**config.mk**
```make
export PLATFORM = ihp-sg13g2
export DESIGN_NAME = sseg_scan_driver
export DESIGN_NICKNAME = d
export VERILOG_FILES = /design/src/rtl/sseg_pkg.sv /design/src/rtl/sseg_scan_driver_hex.sv /design/src/rtl/sseg_scan_driver.sv
export SDC_FILE = /design/constraint.sdc
export NUM_CORES = 1
export LEC_CHECK = 0
export CORE_MARGIN = 25
export CORE_UTILIZATION = 25
export CTS_BUF_LIST = sg13g2_buf_16
export CTS_CLUSTER_DIAMETER = 50
export DETAILED_ROUTE_END_ITERATION = 16
export DONT_BUFFER_PORTS = 1
export GPL_TIMING_DRIVEN = 0
export PLACE_DENSITY = 0.44
export SYNTH_ARGS = -nofsm -noshare
export SYNTH_HDL_FRONTEND = slang
export SYNTH_SLANG_ARGS = --single-unit
```
**constraint.sdc**
```tcl
create_clock -name clk -period 1.9 [get_ports clk]
set_clock_uncertainty 0.2 [all_clocks]
set_input_delay 0.475 -clock clk [delete_from_list [all_inputs] [get_ports clk]]
set_output_delay 0.475 -clock clk [all_outputs]
set_load 0.01 [all_outputs]
```
**src/rtl/sseg_pkg.sv**
```systemverilog
// sseg_pkg: shared constants and helpers for the seven-segment driver.
// Patterns are {g,f,e,d,c,b,a}, active-high unless passed through pol7.
package sseg_pkg;

  localparam logic [6:0] SEG_OFF = 7'h00;

  function automatic logic [6:0] hex7(input logic [3:0] n);
    logic [6:0] s;
    case (n)
      4'h0: s = 7'h3F;
      4'h1: s = 7'h06;
      4'h2: s = 7'h5B;
      4'h3: s = 7'h4F;
      4'h4: s = 7'h66;
      4'h5: s = 7'h6D;
      4'h6: s = 7'h7D;
      4'h7: s = 7'h07;
      4'h8: s = 7'h7F;
      4'h9: s = 7'h6F;
      4'hA: s = 7'h77;
      4'hB: s = 7'h7C;
      4'hC: s = 7'h39;
      4'hD: s = 7'h5E;
      4'hE: s = 7'h79;
      default: s = 7'h71;
    endcase
    return s;
  endfunction

  function automatic logic [6:0] pol7(
    input logic [6:0] s,
    input bit         al
  );
    return al ? ~s : s;
  endfunction

endpackage

```
**src/rtl/sseg_scan_driver_hex.sv**
```systemverilog
// hex_to_sseg: combinational nibble decoder with blanking.
// Output is active-high; polarity is applied by the caller.
module hex_to_sseg
  import sseg_pkg::*;
(
  input  logic [3:0] nib_i,
  input  logic       blank_i,
  output logic [6:0] seg_o
);

  assign seg_o = blank_i ? SEG_OFF : hex7(nib_i);

endmodule

```
**src/rtl/sseg_scan_driver.sv**
```systemverilog
// sseg_scan_driver: multiplexed hex display with a shadow register
// committed only at frame boundaries so digits never tear.
module sseg_scan_driver
  import sseg_pkg::*;
#(
  parameter int DIGITS     = 4,
  parameter int DIV        = 50000,
  parameter int ACTIVE_LOW = 1
) (
  input  logic                  clk,
  input  logic                  rst_n,
  input  logic                  load,
  input  logic [4*DIGITS-1:0]   value,
  input  logic [DIGITS-1:0]     dp,
  input  logic                  blank_lz,
  output logic [6:0]            seg,
  output logic                  dot,
  output logic [DIGITS-1:0]     an,
  output logic                  frame_ack
);

  localparam int PW = (DIV > 1) ? $clog2(DIV) : 1;
  localparam int IW = (DIGITS > 1) ? $clog2(DIGITS) : 1;
  localparam int VW = 4 * DIGITS;
  localparam bit AL = (ACTIVE_LOW != 0);

  logic [PW-1:0]     pcnt_q, pcnt_d;
  logic [IW-1:0]     idx_q, idx_d;
  logic [VW-1:0]     pval_q, pval_d;
  logic [VW-1:0]     aval_q, aval_d;
  logic [DIGITS-1:0] pdp_q, pdp_d;
  logic [DIGITS-1:0] adp_q, adp_d;
  logic              pblz_q, pblz_d;
  logic              ablz_q, ablz_d;
  logic              pend_q, pend_d;
  logic              tick, boundary, commit;

  logic [DIGITS-1:0] lz;
  logic              lz_run;
  logic [DIGITS-1:0] sel;
  logic [3:0]        nib;
  logic [6:0]        pat;

  logic [6:0]        seg_q;
  logic              dot_q;
  logic [DIGITS-1:0] an_q;
  logic              ack1_q;
  logic              ack_q;

  assign tick     = (pcnt_q == PW'(DIV - 1));
  assign boundary = tick && (idx_q == IW'(DIGITS - 1));

  // Prescaler, digit index, and shadow/commit next state.
  always_comb begin
    pcnt_d = tick ? '0 : pcnt_q + 1'b1;
    idx_d  = idx_q;
    pval_d = pval_q;
    pdp_d  = pdp_q;
    pblz_d = pblz_q;
    aval_d = aval_q;
    adp_d  = adp_q;
    ablz_d = ablz_q;
    pend_d = pend_q;
    commit = 1'b0;
    if (tick) begin
      idx_d = boundary ? '0 : idx_q + 1'b1;
    end
    if (boundary && pend_q) begin
      aval_d = pval_q;
      adp_d  = pdp_q;
      ablz_d = pblz_q;
      pend_d = 1'b0;
      commit = 1'b1;
    end else if (boundary && load) begin
      aval_d = value;
      adp_d  = dp;
      ablz_d = blank_lz;
      commit = 1'b1;
    end
    if (load) begin
      pval_d = value;
      pdp_d  = dp;
      pblz_d = blank_lz;
      pend_d = !(boundary && !pend_q);
    end
  end

  // Counter and shadow/active register state.
  always_ff @(posedge clk) begin
    if (!rst_n) begin
      pcnt_q <= '0;
      idx_q  <= '0;
      pval_q <= '0;
      pdp_q  <= '0;
      pblz_q <= 1'b0;
      aval_q <= '0;
      adp_q  <= '0;
      ablz_q <= 1'b0;
      pend_q <= 1'b0;
    end else begin
      pcnt_q <= pcnt_d;
      idx_q  <= idx_d;
      pval_q <= pval_d;
      pdp_q  <= pdp_d;
      pblz_q <= pblz_d;
      aval_q <= aval_d;
      adp_q  <= adp_d;
      ablz_q <= ablz_d;
      pend_q <= pend_d;
    end
  end

  // Leading-zero mask: digit i blanks when it and all above are zero.
  always_comb begin
    lz_run = ablz_q;
    lz     = '0;
    for (int i = DIGITS - 1; i >= 0; i--) begin
      lz_run = lz_run & (aval_q[4*i +: 4] == 4'h0);
      lz[i]  = lz_run;
    end
    lz[0] = 1'b0;
  end

  assign sel = DIGITS'(1) << idx_q;
  assign nib = aval_q[{idx_q, 2'b00} +: 4];

  hex_to_sseg u_dec (
    .nib_i   (nib),
    .blank_i (lz[idx_q]),
    .seg_o   (pat)
  );

  // Registered display outputs; ack delayed to align with new data.
  always_ff @(posedge clk) begin
    if (!rst_n) begin
      seg_q  <= pol7(SEG_OFF, AL);
      dot_q  <= AL;
      an_q   <= {DIGITS{AL}};
      ack1_q <= 1'b0;
      ack_q  <= 1'b0;
    end else begin
      seg_q  <= pol7(pat, AL);
      dot_q  <= AL ^ adp_q[idx_q];
      an_q   <= {DIGITS{AL}} ^ sel;
      ack1_q <= commit;
      ack_q  <= ack1_q;
    end
  end

  assign seg       = seg_q;
  assign dot       = dot_q;
  assign an        = an_q;
  assign frame_ack = ack_q;

endmodule

```
-- After elaboration in Yosys (flattened, before gate mapping)
Memory sizes are Yosys's and may differ from the RTL's.
Cells that the tools add are included.
- bitwise gates (word level): 7
- add/sub/neg operators: 2
- $lt $le $gt $ge: 1
- equal/unequal tests: 2
- reduce and logical (&&, ||, !) cells: 12
- shift-type cells: 2
- muxes and demuxes: 16
- operator list (kind ; number):
    16-bit 2-to-1 mux ; 2
    16-bit by 1-bit adder with 16-bit output, second input constant ; 1
    16-bit == test, second input constant ; 1
    16-bit by 5-bit indexed part select with 4-bit output ; 1
    4-bit logical NOT ; 3
    1-bit 2-to-1 mux ; 8
    4-bit 2-to-1 mux ; 2
    7-bit 2-to-1 mux ; 1
    7-bit inverter ; 1
    1-bit binary-select mux with 2-bit select ; 2
    1-bit logical AND ; 4
    4-bit inverter ; 1
    2-bit nonzero test ; 2
    1-bit by 2-bit << shifter with 4-bit output, first input constant ; 1
    1-bit bitwise AND ; 3
    2-bit by 3-bit < comparator with 1-bit output, second input constant ; 1
    2-bit by 1-bit adder with 2-bit output, second input constant ; 1
    2-bit == test, second input constant ; 1
    1-bit logical NOT ; 2
    2-bit 2-to-1 mux ; 1
    1-bit inverter ; 2
    2-bit OR reduction ; 1
- bits of input ports: 24
- register bits after elaboration: 75
- output and inout bits: 13
- memories kept: 1
- bits in read-only memories: 112
- memory list (memory ; words ; bits a word ; read ports ; clocked after memory_dff ; write ports ; line ; text):
    (no name shown) ; 16 ; 7 ; 1 ; 0 ; 0 ; sseg_pkg.sv:9 ; case (n)

-- Depth between registers and ports, before layout
Gate-level depths: netlist of run 1.
- depth after elaboration: 8
- depth in mapped cells: 8

-- Modules after synthesis
From an unflattened synthesis of run 1, not the netlist that was laid out.
- cells, all modules: 455
- area total of the unflattened synthesis: 7402.8 µm²
- modules (own cells, without submodules) (module ; area each (µm²) ; sequential area each (µm²) ; times used ; cells each):
    sseg_scan_driver ; 6920.1 ; 3674.2 ; 1 ; 415
    hex_to_sseg ; 482.6 ; 0.0 ; 1 ; 40

-- Worst setup path before layout of run 1
No wires, ideal clock.
- kind: reg-to-reg
- start: register pcnt_q[0]
- end: register aval_q[7]
- stages on the path, launching flop included: 7
- data required time: 1.572 ns
- buffers on the path: 1
- setup time: 0.128 ns
- slack: 0.454 ns
- arrival time: 1.118 ns
- path through: dfrbpq_1 nand4_1 nor4_2 nand3_1 buf_4 nand2b_1 a21oi_2
- longest elaborated chain between the ends: 4
- ends and longest elaborated chain (item ; line ; text):
    start, declared ; sseg_scan_driver.sv:27 ; logic [PW-1:0] pcnt_q, pcnt_d;
    start signal, assigned ; sseg_scan_driver.sv:101 ; pcnt_q <= pcnt_d;
    16-bit == test * ; sseg_scan_driver.sv:50 ; assign tick = (pcnt_q == PW'(DIV - 1));
    1-bit logical AND * ; sseg_scan_driver.sv:51 ; assign boundary = tick && (idx_q == IW'(DIGITS - 1));
    1-bit logical AND, on equally long branches ; sseg_scan_driver.sv:68, sseg_scan_driver.sv:74 ;
    16-bit 2-to-1 mux / 2-bit nonzero test (equally long branches) ; -- ;
    end signal, assigned ; sseg_scan_driver.sv:106 ; aval_q <= aval_d;
    end, declared ; sseg_scan_driver.sv:30 ; logic [VW-1:0] aval_q, aval_d;
Mark *: on every way between the ends. The rest lies on a longest branch, timed or not.
A chain may end at the register's enable or synchronous reset.

-- Worst setup path after layout of run 1
- start: register idx_q[0]
- end: register aval_q[1]
- longest elaborated chain between the ends: 4
- ends and longest elaborated chain (item ; line ; text):
    start, declared ; sseg_scan_driver.sv:28 ; logic [IW-1:0] idx_q, idx_d;
    start signal, assigned ; sseg_scan_driver.sv:102 ; idx_q <= idx_d;
    2-bit == test * ; sseg_scan_driver.sv:51 ;
    1-bit logical AND * ; sseg_scan_driver.sv:51 ;
    1-bit logical AND, on equally long branches ; sseg_scan_driver.sv:68, sseg_scan_driver.sv:74 ;
    16-bit 2-to-1 mux / 2-bit nonzero test (equally long branches) ; -- ;
Marks and branches as above.

==> results of run 1 <==
[power by group]
group          internal [mW]  total (mW)  switching (mW)
clock                   1.30        1.83           0.535
combinational         0.0379       0.124          0.0862
sequential              2.16        2.18          0.0146
total                   3.49        4.13           0.636
[final timing paths]
path | endpoint | startpoint | cells past startpoint
hold / removal | frame_ack | ack1_q | 1
hold reg to reg | frame_ack | ack1_q | 1
setup reg to reg | aval_q[1] | idx_q[0] | 10
setup / recovery | aval_q[1] | idx_q[0] | 10
[routing by layer]
layer | up-vias | track usage | wire length [um]
Metal5 | - | 0 | 0
Metal3 | 32 | 0.0703 | 6380
Metal4 | 0 | 0 | 140
Metal2 | 1246 | 0.0947 | 6710
Metal1 | 1554 | - | -
[timing repair]
item / CTS / global route
hold buffers: 0 / 0
endpoints found under the setup margin: 15 / 15
resized for setup: 0 / 1
setup buffers: 2 / 2
pin swaps: 1 / 1
hold endpoints to repair: 0 / 0
[metrics by stage]
| step | instance area [um2] | util |
|---|---|---|
| final | 8310 | 0.312 |
| after global routing | 8310 | 0.312 |
| after CTS | 8280 | 0.311 |
| after detailed placement | 7460 | 0.281 |
| after global placement | 7290 | 0.274 |
| after floorplan | 7290 | - |
[cell type report]
type | count | share of cell area
sequential | 75 | 0.442
multi-input combinational | 291 | 0.342
clock buffer | 17 | 0.0928
tie | 75 | 0.0655
timing repair buffer | 28 | 0.0264
buffer | 24 | 0.0249
clock inverter | 5 | 0.00328
inverter | 4 | 0.00262
[placed cells by master (no fill, tap or decap), types with 2 or more instances in the layout]
cell and n:
nand2_1 81, and2_1 4, buf_2 7, nand3_1 15, or2_1 4, inv_1 9, xnor2_1 7, buf_1 40
nor2b_1 3, xor2_1 10, buf_16 17, buf_4 5, mux4_1 5, nand4_1 5, nor4_1 4, tiehi 75
nand2b_1 46, nor3_1 2, a21oi_1 26, dfrbpq_1 75, nor2_1 25, a21oi_2 18, o21ai_1 30, nor4_2 2
[registers in the layout, summed over array words and instances (netlist names)]
| name | count |
|---|---|
| ablz_q | 1 |
| adp_q | 4 |
| aval_q | 16 |
| frame_ack | 1 |
| dot | 1 |
| pend_q | 1 |
| pdp_q | 4 |
| seg | 7 |
| idx_q | 2 |
| pblz_q | 1 |
| ack1_q | 1 |
| pval_q | 16 |
| pcnt_q | 16 |
| an | 4 |
[worst max-delay path: stages, from the launching register on]
cell and delay, ps:
dfrbpq_1 170, buf_2 140, buf_1 130, buf_2 160, and2_1 120, nand4_1 110, buf_1 120, buf_2 100
buf_1 150, nand2_1 80, a21oi_2 60
[cells by family (layout without fill, tap and decap cells)]
family	after synthesis	after routing	synth area share
muxes	5	5	0.0282
AOI/OAI and AO/OA	75	75	0.116
other	1	75	0.00107
DFF	75	75	0.544
xor gates and xnor gates	17	17	0.0365
buffers and inverters	28	78	0.0339
and+or+nand+nor	194	194	0.240
==> impl_results.md, run 1 <==
- Status: complete, but fails checks
- Failing checks: fanout limit
- Placed insts: 493
- Place WS: -95.2 ps
- Number of vias per cell: between 5 and 6
- Clk sink count: 75
- WL per Instance: 25.5 um
- Slew HR: 0.877
- Post-DP HPWL: ~10000 um
- Worst hold path type: flop to flop
- Clock-pin slew on the worst setup and hold paths: 20 ps
- Setup TNS: 0 ps
- Critical path arrival: 1550 ps
- Count of pins over their slew limit: 0
- Final Hold Vio Count: 0
- CP Launch Type: flop
- H-tree depth: 4
- Clk buf depth: 2
- FILL cells: between 1500 and 2000
- Dominant synthesized flop cell: dfrbpq_1
- Initial antenna violation count: 0
- TritonCTS clock tree: built
- Least-Margin Pin Slew: 307 ps
- Number of max-fanout violations in the final report: 1
- Crit share post-route: 0.880
- Total GRT Usage: 0.0406
- CP endpoint kind: flop
- First-pass GRT wire length: between 20000 and 25000 um
- Non-Filler Instances: around 520
- Crit path time final: 1670 ps
- CP required: roughly 1800 ps
- Setup CP Type: flop to flop
- Antenna Cells: 0
- Core area: 0.0266 mm2
- Leak: roughly 1200 nW
- Top-count cell post-synth: nand2_1
- Gr ovfl total: 0
- Total power divided by cell area: 497 mW/mm2
- Final nets: 540
- Post-synthesis cell type count: 27
- Register Area: between 0.003 and 0.004 mm2
- Syn avg cell area: ~17 um2
- Worst-case hold slack: 61.9 ps
- Pwr Total: slightly above 4 mW
- FMAX: between 500 and 600 MHz
- Synth top area share: 0.544
- Syn-to-layout area delta: 23.0%
- Worst setup slack after layout: ~230 ps
- First-pass DRT Iterations: 4
- Largest cells by area after synthesis: dfrbpq_1 54%, nand2_1 8.7%, nand2b_1 6.2%, o21ai_1 4.0%, a21oi_2 3.9%
- Initial core utilization: 0.254
- Clk Latency, worst-skew pair: between 200 and 250 ps
- Post-synthesis sequential area ratio: 0.544
- Via count: between 2000 and 3000
- Multi-input gate area: about 0.0028 mm2
- Synthesized instance count: a little under 400
- Tap cells: 0
- Clk root buf: buf_16
- Final setup fails: 0
- I/O pin cnt: 37
- Maximum capacitance violations: 0
- I/O Buffers: 0
- Die Ht: 214 um
- Pin count of the biggest net entering global routing: 17
- Final ANT Viol Nets: 0
- Synthesis warning total: 1
- Num CTS Buffers: 17
- Routed WL: ~13000 um
- Chip width: between 200 and 250 um
- Rows: 43
- RSZ-0062 raised after global routing: false
- Post-route DRC: 0
- Max rail drop VDD: approximately 9.5 mV
- #FFs+latches synth: 75
- Die area: roughly 0.046 mm2
- Synth Cell Area: 0.00675 mm2
- Number of global-route vias before repair: between 3000 and 4000
- Synth cell count leaders: 81 x nand2_1, 75 x dfrbpq_1, 46 x nand2b_1, 30 x o21ai_1, 26 x a21oi_1
- Area leader, netlist: dfrbpq_1
- Layout cell share with drive strength beyond 1: 0.0944
- R2R Setup Slk: about 230 ps
- DR iter-0 viols: ~120
- Worst Path Max Fanout: 8
- GP Congestion: approximately 0.49
Power figures use the tool's default switching activity.
==> run 2: changes to the inputs <==
--- a/config.mk
+++ b/config.mk
@@ -12,7 +12,8 @@
 export DETAILED_ROUTE_END_ITERATION = 16
 export DONT_BUFFER_PORTS = 1
 export GPL_TIMING_DRIVEN = 0
-export PLACE_DENSITY = 0.44
+export PLACE_DENSITY = 0.43
+export RECOVER_POWER = 100
 export SYNTH_ARGS = -nofsm -noshare
 export SYNTH_HDL_FRONTEND = slang
 export SYNTH_SLANG_ARGS = --single-unit
==> impl_results.md, run 2 (synthesized netlist as in run 1, its figures left out) <==
- Clk root buf: buf_16 (unchanged)
- DR iter-0 viols: 115 (was 123)
- Most frequent cells in the layout: 81 x nand2_1, 75 x dfrbpq_1, 75 x tiehi (unchanged)
- Top flop regs: aval_q x16, pcnt_q x16, pval_q x16 (unchanged)
- Die area: 0.0459 mm2 (unchanged)
- Gr ovfl total: 0 (unchanged)
- Pwr Total: 4.14 mW (was 4.13 mW)
- Max rail drop VDD: 7.41 mV (was 9.49 mV)
- Commonest non-fill, non-tap cell in the layout: nand2_1 (unchanged)
- Rows: 43 (unchanged)
- Num CTS Buffers: 17 (unchanged)
- Count of pins over their slew limit: 0 (unchanged)
- Final ANT Viol Nets: 0 (unchanged)
- Cts-stage hold buffer count: 0 (unchanged)
- Maximum capacitance violations: 0 (unchanged)
- Total power divided by cell area: 500 mW/mm2 (was 497 mW/mm2)
- Setup TNS: 0 ps (unchanged)
- Grt peak-use layer: Metal2 (unchanged)
- Routed WL: 13100 um (was 13200 um)
- Clk sink count: 75 (unchanged)
- Slowest cell on crit path: dfrbpq_1 (unchanged)
- Leak: 1170 nW (was 1180 nW)
- Worst-case hold slack: 57.3 ps (was 61.9 ps)
- Crit path time final: 1690 ps (was 1670 ps)
- Clk buf depth: 2 (unchanged)
- RSZ-0062 raised after global routing: false (unchanged)
- Antenna Cells: 0 (unchanged)
- H-tree depth: 4 (unchanged)
- Critical path arrival: 1580 ps (was 1550 ps)
- Post-route design area: 0.00827 mm2 (was 0.00831 mm2)
- Crit-path most repeated cell: buf_1
- Final nets: 540 (unchanged)
- Post-route DRC: 0 (unchanged)
- CP required: 1790 ps (was 1780 ps)
- Status: complete, but fails checks (unchanged)
- TritonCTS clock tree: built (unchanged)
- Grt Metal4 use: 0.000868 (was 0)
- Metal2 Use GR: 0.0963 (was 0.0947)
- FILL cells: 1800 (was 1783)
- Core area: 0.0266 mm2 (unchanged)
- First-pass DRT Iterations: 4 (unchanged)
- Clk Latency, worst-skew pair: 220 ps (about the same)
- Initial antenna violation count: 0 (unchanged)
- Initial core utilization: 0.254 (unchanged)
- First-pass GRT wire length: 20500 um (was 20400 um)
- Number of max-fanout violations in the final report: 1 (unchanged)
- FMAX: 592 MHz (was 598 MHz)
- Layout cell share with drive strength beyond 1: 0.0771 (was 0.0944)
- CP Launch Type: flop (unchanged)
- Chip width: 214 um (unchanged)
- Number of global-route vias before repair: 3071 (was 3035)
- Final setup fails: 0 (unchanged)
- Slew HR: 0.879 (was 0.877)
- Post-DP Area: 0.00746 mm2 (unchanged)
- Worst Path Max Fanout: 8 (unchanged)
- Pin count of the biggest net entering global routing: 17 (unchanged)
- Total GRT Usage: 0.0409 (was 0.0406)
- I/O pin cnt: 37 (unchanged)
- Post-DP HPWL: 10400 um (was 10500 um)
- WL per Instance: 25.3 um (was 25.5 um)
- Critical Path, Cell by Cell: buf_2 -> buf_1 -> buf_2 -> and2_1 -> nand3_1 -> buf_4 -> buf_1 -> buf_1 -> nand2b_1 -> a21oi_2 (was buf_2 -> buf_1 -> buf_2 -> and2_1 -> nand4_1 -> buf_1 -> buf_2 -> buf_1 -> nand2_1 -> a21oi_2)
- Clock-pin slew on the worst setup and hold paths: 20 ps (about the same)
- Syn-to-layout area delta: 22.5% (was 23.0%)
- Number of vias per cell: 5.43 (was 5.46)
- Failing checks: fanout limit (unchanged)
- CP endpoint kind: flop (unchanged)
- Final Hold Vio Count: 0 (unchanged)
- Setup CP Type: flop to flop (unchanged)
- Least-Margin Pin Slew: 302 ps (was 307 ps)
- Worst hold path type: flop to flop (unchanged)
- Metal3 GRT Util: 0.0694 (was 0.0703)
- CP top delay family: buffers and inverters (unchanged)
- Tap cells: 0 (unchanged)
- Crit share post-route: 0.889 (was 0.880)
- GP Congestion: 0.488 (was 0.489)
- Worst Path Buf+Inv: 6 (unchanged)
- Via count: 2816 (was 2832)
- Worst path max stage delay: 170 ps (about the same)
- Die Ht: 214 um (unchanged)
- I/O Buffers: 0 (unchanged)
run 2: path summary, 6_finish.rpt:
kind,startpoint,end,slack [ps],cells after the start
setup / recovery,idx_q[0],aval_q[11],210,10
hold / removal,ack1_q,frame_ack,60,1
setup reg to reg,idx_q[0],aval_q[11],210,10
hold reg to reg,ack1_q,frame_ack,60,1
run 2: cell type report:
cell class	count	area [um2]	area share
Sequential cell	75	3670	0.444
Multi-Input combinational cell	291	2830	0.342
Clock buffer	17	771	0.0932
Tie cell	75	544	0.0658
Timing Repair Buffer	28	212	0.0257
Buffer	24	191	0.0230
Clock inverter	5	27.2	0.00329
Inverter	4	21.8	0.00263
run 2: worst register-to-register path, delay by kind of cell (launching register included):
kind,cells,stage delay [ps]
buffers and inverters,6,750
flip-flops,1,170
AND/OR/NAND/NOR,3,360
AO/OA/AOI/OAI,1,80
run 2: what timing repair did:
action | 4_1_cts | 5_1_grt
resized for setup | 0 | 1
setup endpoints to repair | 15 | 17
pin swaps | 2 | 0
setup buffers | 2 | 2
run 2: metal layers:
metal | vias to the layer above | wire, um
Metal5 | - | 0
Metal4 | 0 | 129
Metal3 | 17 | 6160
Metal2 | 1245 | 6820
Metal1 | 1554 | -
run 2: where the power goes:
| group | switching, mW | internal [mW] |
|---|---|---|
| clock network | 0.544 | 1.30 |
| logic | 0.0844 | 0.0374 |
| registers | 0.0146 | 2.16 |
run 2: stage by stage:
step	setup WS, ps	utilization	instances
finish	210	0.311	519
global route	52.1	0.311	519
CTS	15.5	0.311	517
detailed placement	-59.5	0.281	493
global placement	108	0.274	469
floorplan	454	-	469
==> run 3: changes to the inputs <==
--- a/config.mk
+++ b/config.mk
@@ -5,6 +5,7 @@
 export SDC_FILE = /design/constraint.sdc
 export NUM_CORES = 1
 export LEC_CHECK = 0
+export CORE_ASPECT_RATIO = 1.4
 export CORE_MARGIN = 25
 export CORE_UTILIZATION = 25
 export CTS_BUF_LIST = sg13g2_buf_16
==> impl_results.md, run 3 (synthesized netlist as in run 1, its figures left out) <==
- Die area: 0.0462 mm2 (was 0.0459 mm2)
- Cell Int Power: 3.49 mW (about the same)
- Critical path arrival: 1640 ps (was 1580 ps)
- Sw Share: 0.156 (was 0.155)
- Routed WL: 12900 um (was 13100 um)
- Sequential share of power: 0.525 (was 0.526)
- Final ANT Viol Nets: 0 (unchanged)
- Die Ht: 244 um (was 214 um)
- Number of vias per cell: 5.50 (was 5.43)
- Core area: 0.0266 mm2 (about the same)
- CP endpoint kind: flop (unchanged)
- Post-DP HPWL: 10100 um (was 10400 um)
- Commonest non-fill, non-tap cell in the layout: nand2_1 (unchanged)
- Num CTS Buffers: 17 (unchanged)
- Leak: 1180 nW (was 1170 nW)
- Final nets: 539 (was 540)
- Post-route DRC: 0 (unchanged)
- Cts-stage hold buffer count: 0 (unchanged)
- RSZ-0062 raised after global routing: false (unchanged)
- Rows: 51 (was 43)
- Slew HR: 0.878 (was 0.879)
- Initial core utilization: 0.253 (was 0.254)
- Count of pins over their slew limit: 0 (unchanged)
- CP Launch Type: flop (unchanged)
- Clk Latency, worst-skew pair: 210 ps (was 220 ps)
- Clock power frac: 0.446 (was 0.445)
- Status: complete, but fails checks (unchanged)
- Worst hold path type: flop to flop (unchanged)
- Maximum capacitance violations: 0 (unchanged)
- Failing checks: fanout limit (unchanged)
- Antenna Cells: 0 (unchanged)
- TritonCTS clock tree: built (unchanged)
- Gates resized, CTS repair: 0 (unchanged)
- Least-Margin Pin Slew: 306 ps (was 302 ps)
- Chip width: 189 um (was 214 um)
- First-pass GRT wire length: 20100 um (was 20500 um)
- Total GRT Usage: 0.0398 (was 0.0409)
- Tap cells: 0 (unchanged)
- Layout cell share with drive strength beyond 1: 0.0753 (was 0.0771)
- H-tree depth: 4 (unchanged)
- Pin count of the biggest net entering global routing: 17 (unchanged)
- DR iter-0 viols: 94 (was 115)
- Number of max-fanout violations in the final report: 1 (unchanged)
- WL per Instance: 25.0 um (was 25.3 um)
- GP Congestion: 0.491 (was 0.488)
- Setup TNS: 0 ps (unchanged)
- Via count: 2847 (was 2816)
- Final core utilization: 0.310 (was 0.311)
- Logic pwr share: 0.029 (about the same)
- NetSw: 645 uW (was 643 uW)
- I/O Buffers: 0 (unchanged)
- Total power divided by cell area: 501 mW/mm2 (was 500 mW/mm2)
- Syn-to-layout area delta: 22.3% (was 22.5%)
- Clk sink count: 75 (unchanged)
- Initial antenna violation count: 0 (unchanged)
- Gr ovfl total: 0 (unchanged)
- I/O pin cnt: 37 (unchanged)
- FMAX: 570 MHz (was 592 MHz)
- Top flop regs: aval_q x16, pcnt_q x16, pval_q x16 (unchanged)
- Clk buf depth: 2 (unchanged)
- Max rail drop VDD: 8.07 mV (was 7.41 mV)
- Worst Path Max Fanout: 8 (unchanged)
- Clk root buf: buf_16 (unchanged)
- First-pass DRT Iterations: 4 (unchanged)
- Number of global-route vias before repair: 3023 (was 3071)
- Crit share post-route: 0.923 (was 0.889)
- CP required: 1780 ps (was 1790 ps)
- Pwr Total: 4.14 mW (about the same)
- Final Hold Vio Count: 0 (unchanged)
- Crit path time final: 1750 ps (was 1690 ps)
- Clock-pin slew on the worst setup and hold paths: 20 ps (about the same)
- Most frequent cells in the layout: 81 x nand2_1, 75 x dfrbpq_1, 75 x tiehi (unchanged)
- Setup CP Type: flop to flop (unchanged)
- Final setup fails: 0 (unchanged)
==> run 3: power groups by stage <==
stage / sequential (mW) / clock (mW) / combinational (mW)
global route: 2.18 / 1.96 / 0.139
detailed placement: 2.19 / 0 / 0.121
CTS: 2.18 / 1.89 / 0.122
floorplan: 2.19 / 0 / 0.0851
finish: 2.18 / 1.85 / 0.119
global placement: 2.19 / 0 / 0.111
==> run 3: routing by layer <==
metal	wire length, um	part of all wire	global-route usage
Metal5	0	0	0
Metal4	104	0.0080	0
Metal3	5560	0.43	0.0606
Metal2	7270	0.56	0.104
==> run 3: worst paths after layout <==
kind,start,to,slack (ps),cells past startpoint
min,ack1_q,frame_ack,80,1
max,idx_q[0],aval_q[1],150,10
min reg2reg,ack1_q,frame_ack,80,1
max reg2reg,idx_q[0],aval_q[1],150,10
==> run 3: metrics by stage <==
step,worst slack (ps),cell area (um2),hold slack (ps),std cells
after floorplan,454,7290,48.6,469
after global placement,44.2,7290,79.1,469
after detailed placement,-81.3,7460,76.0,493
after CTS,10.1,8280,84.6,517
after global routing,6.23,8260,101,518
final,146,8260,77.6,518
==> run 3: timing repair <==
item / in CTS / in global routing
setup endpoints to repair: 16 / 16
pin swaps: 2 / 0
setup buffers: 2 / 1
==> run 3: final cells by class <==
| type | count | area [um2] |
|---|---|---|
| clock inverter | 5 | 27.2 |
| tie | 75 | 544 |
| sequential | 75 | 3670 |
| timing repair buffer | 27 | 203 |
| multi-input combinational | 291 | 2810 |
| fill | 1808 | 18400 |
| inverter | 4 | 21.8 |
| clock buffer | 17 | 771 |
| buffer | 24 | 201 |
==> run 3: worst max-delay path, stage by stage, from the launching register on <==
cell,delay (ps)
dfrbpq_1,170
buf_2,140
buf_1,130
buf_1,210
and2_1,150
nand4_1,110
buf_1,140
buf_2,100
buf_1,140
nand2_1,90
a21oi_2,60
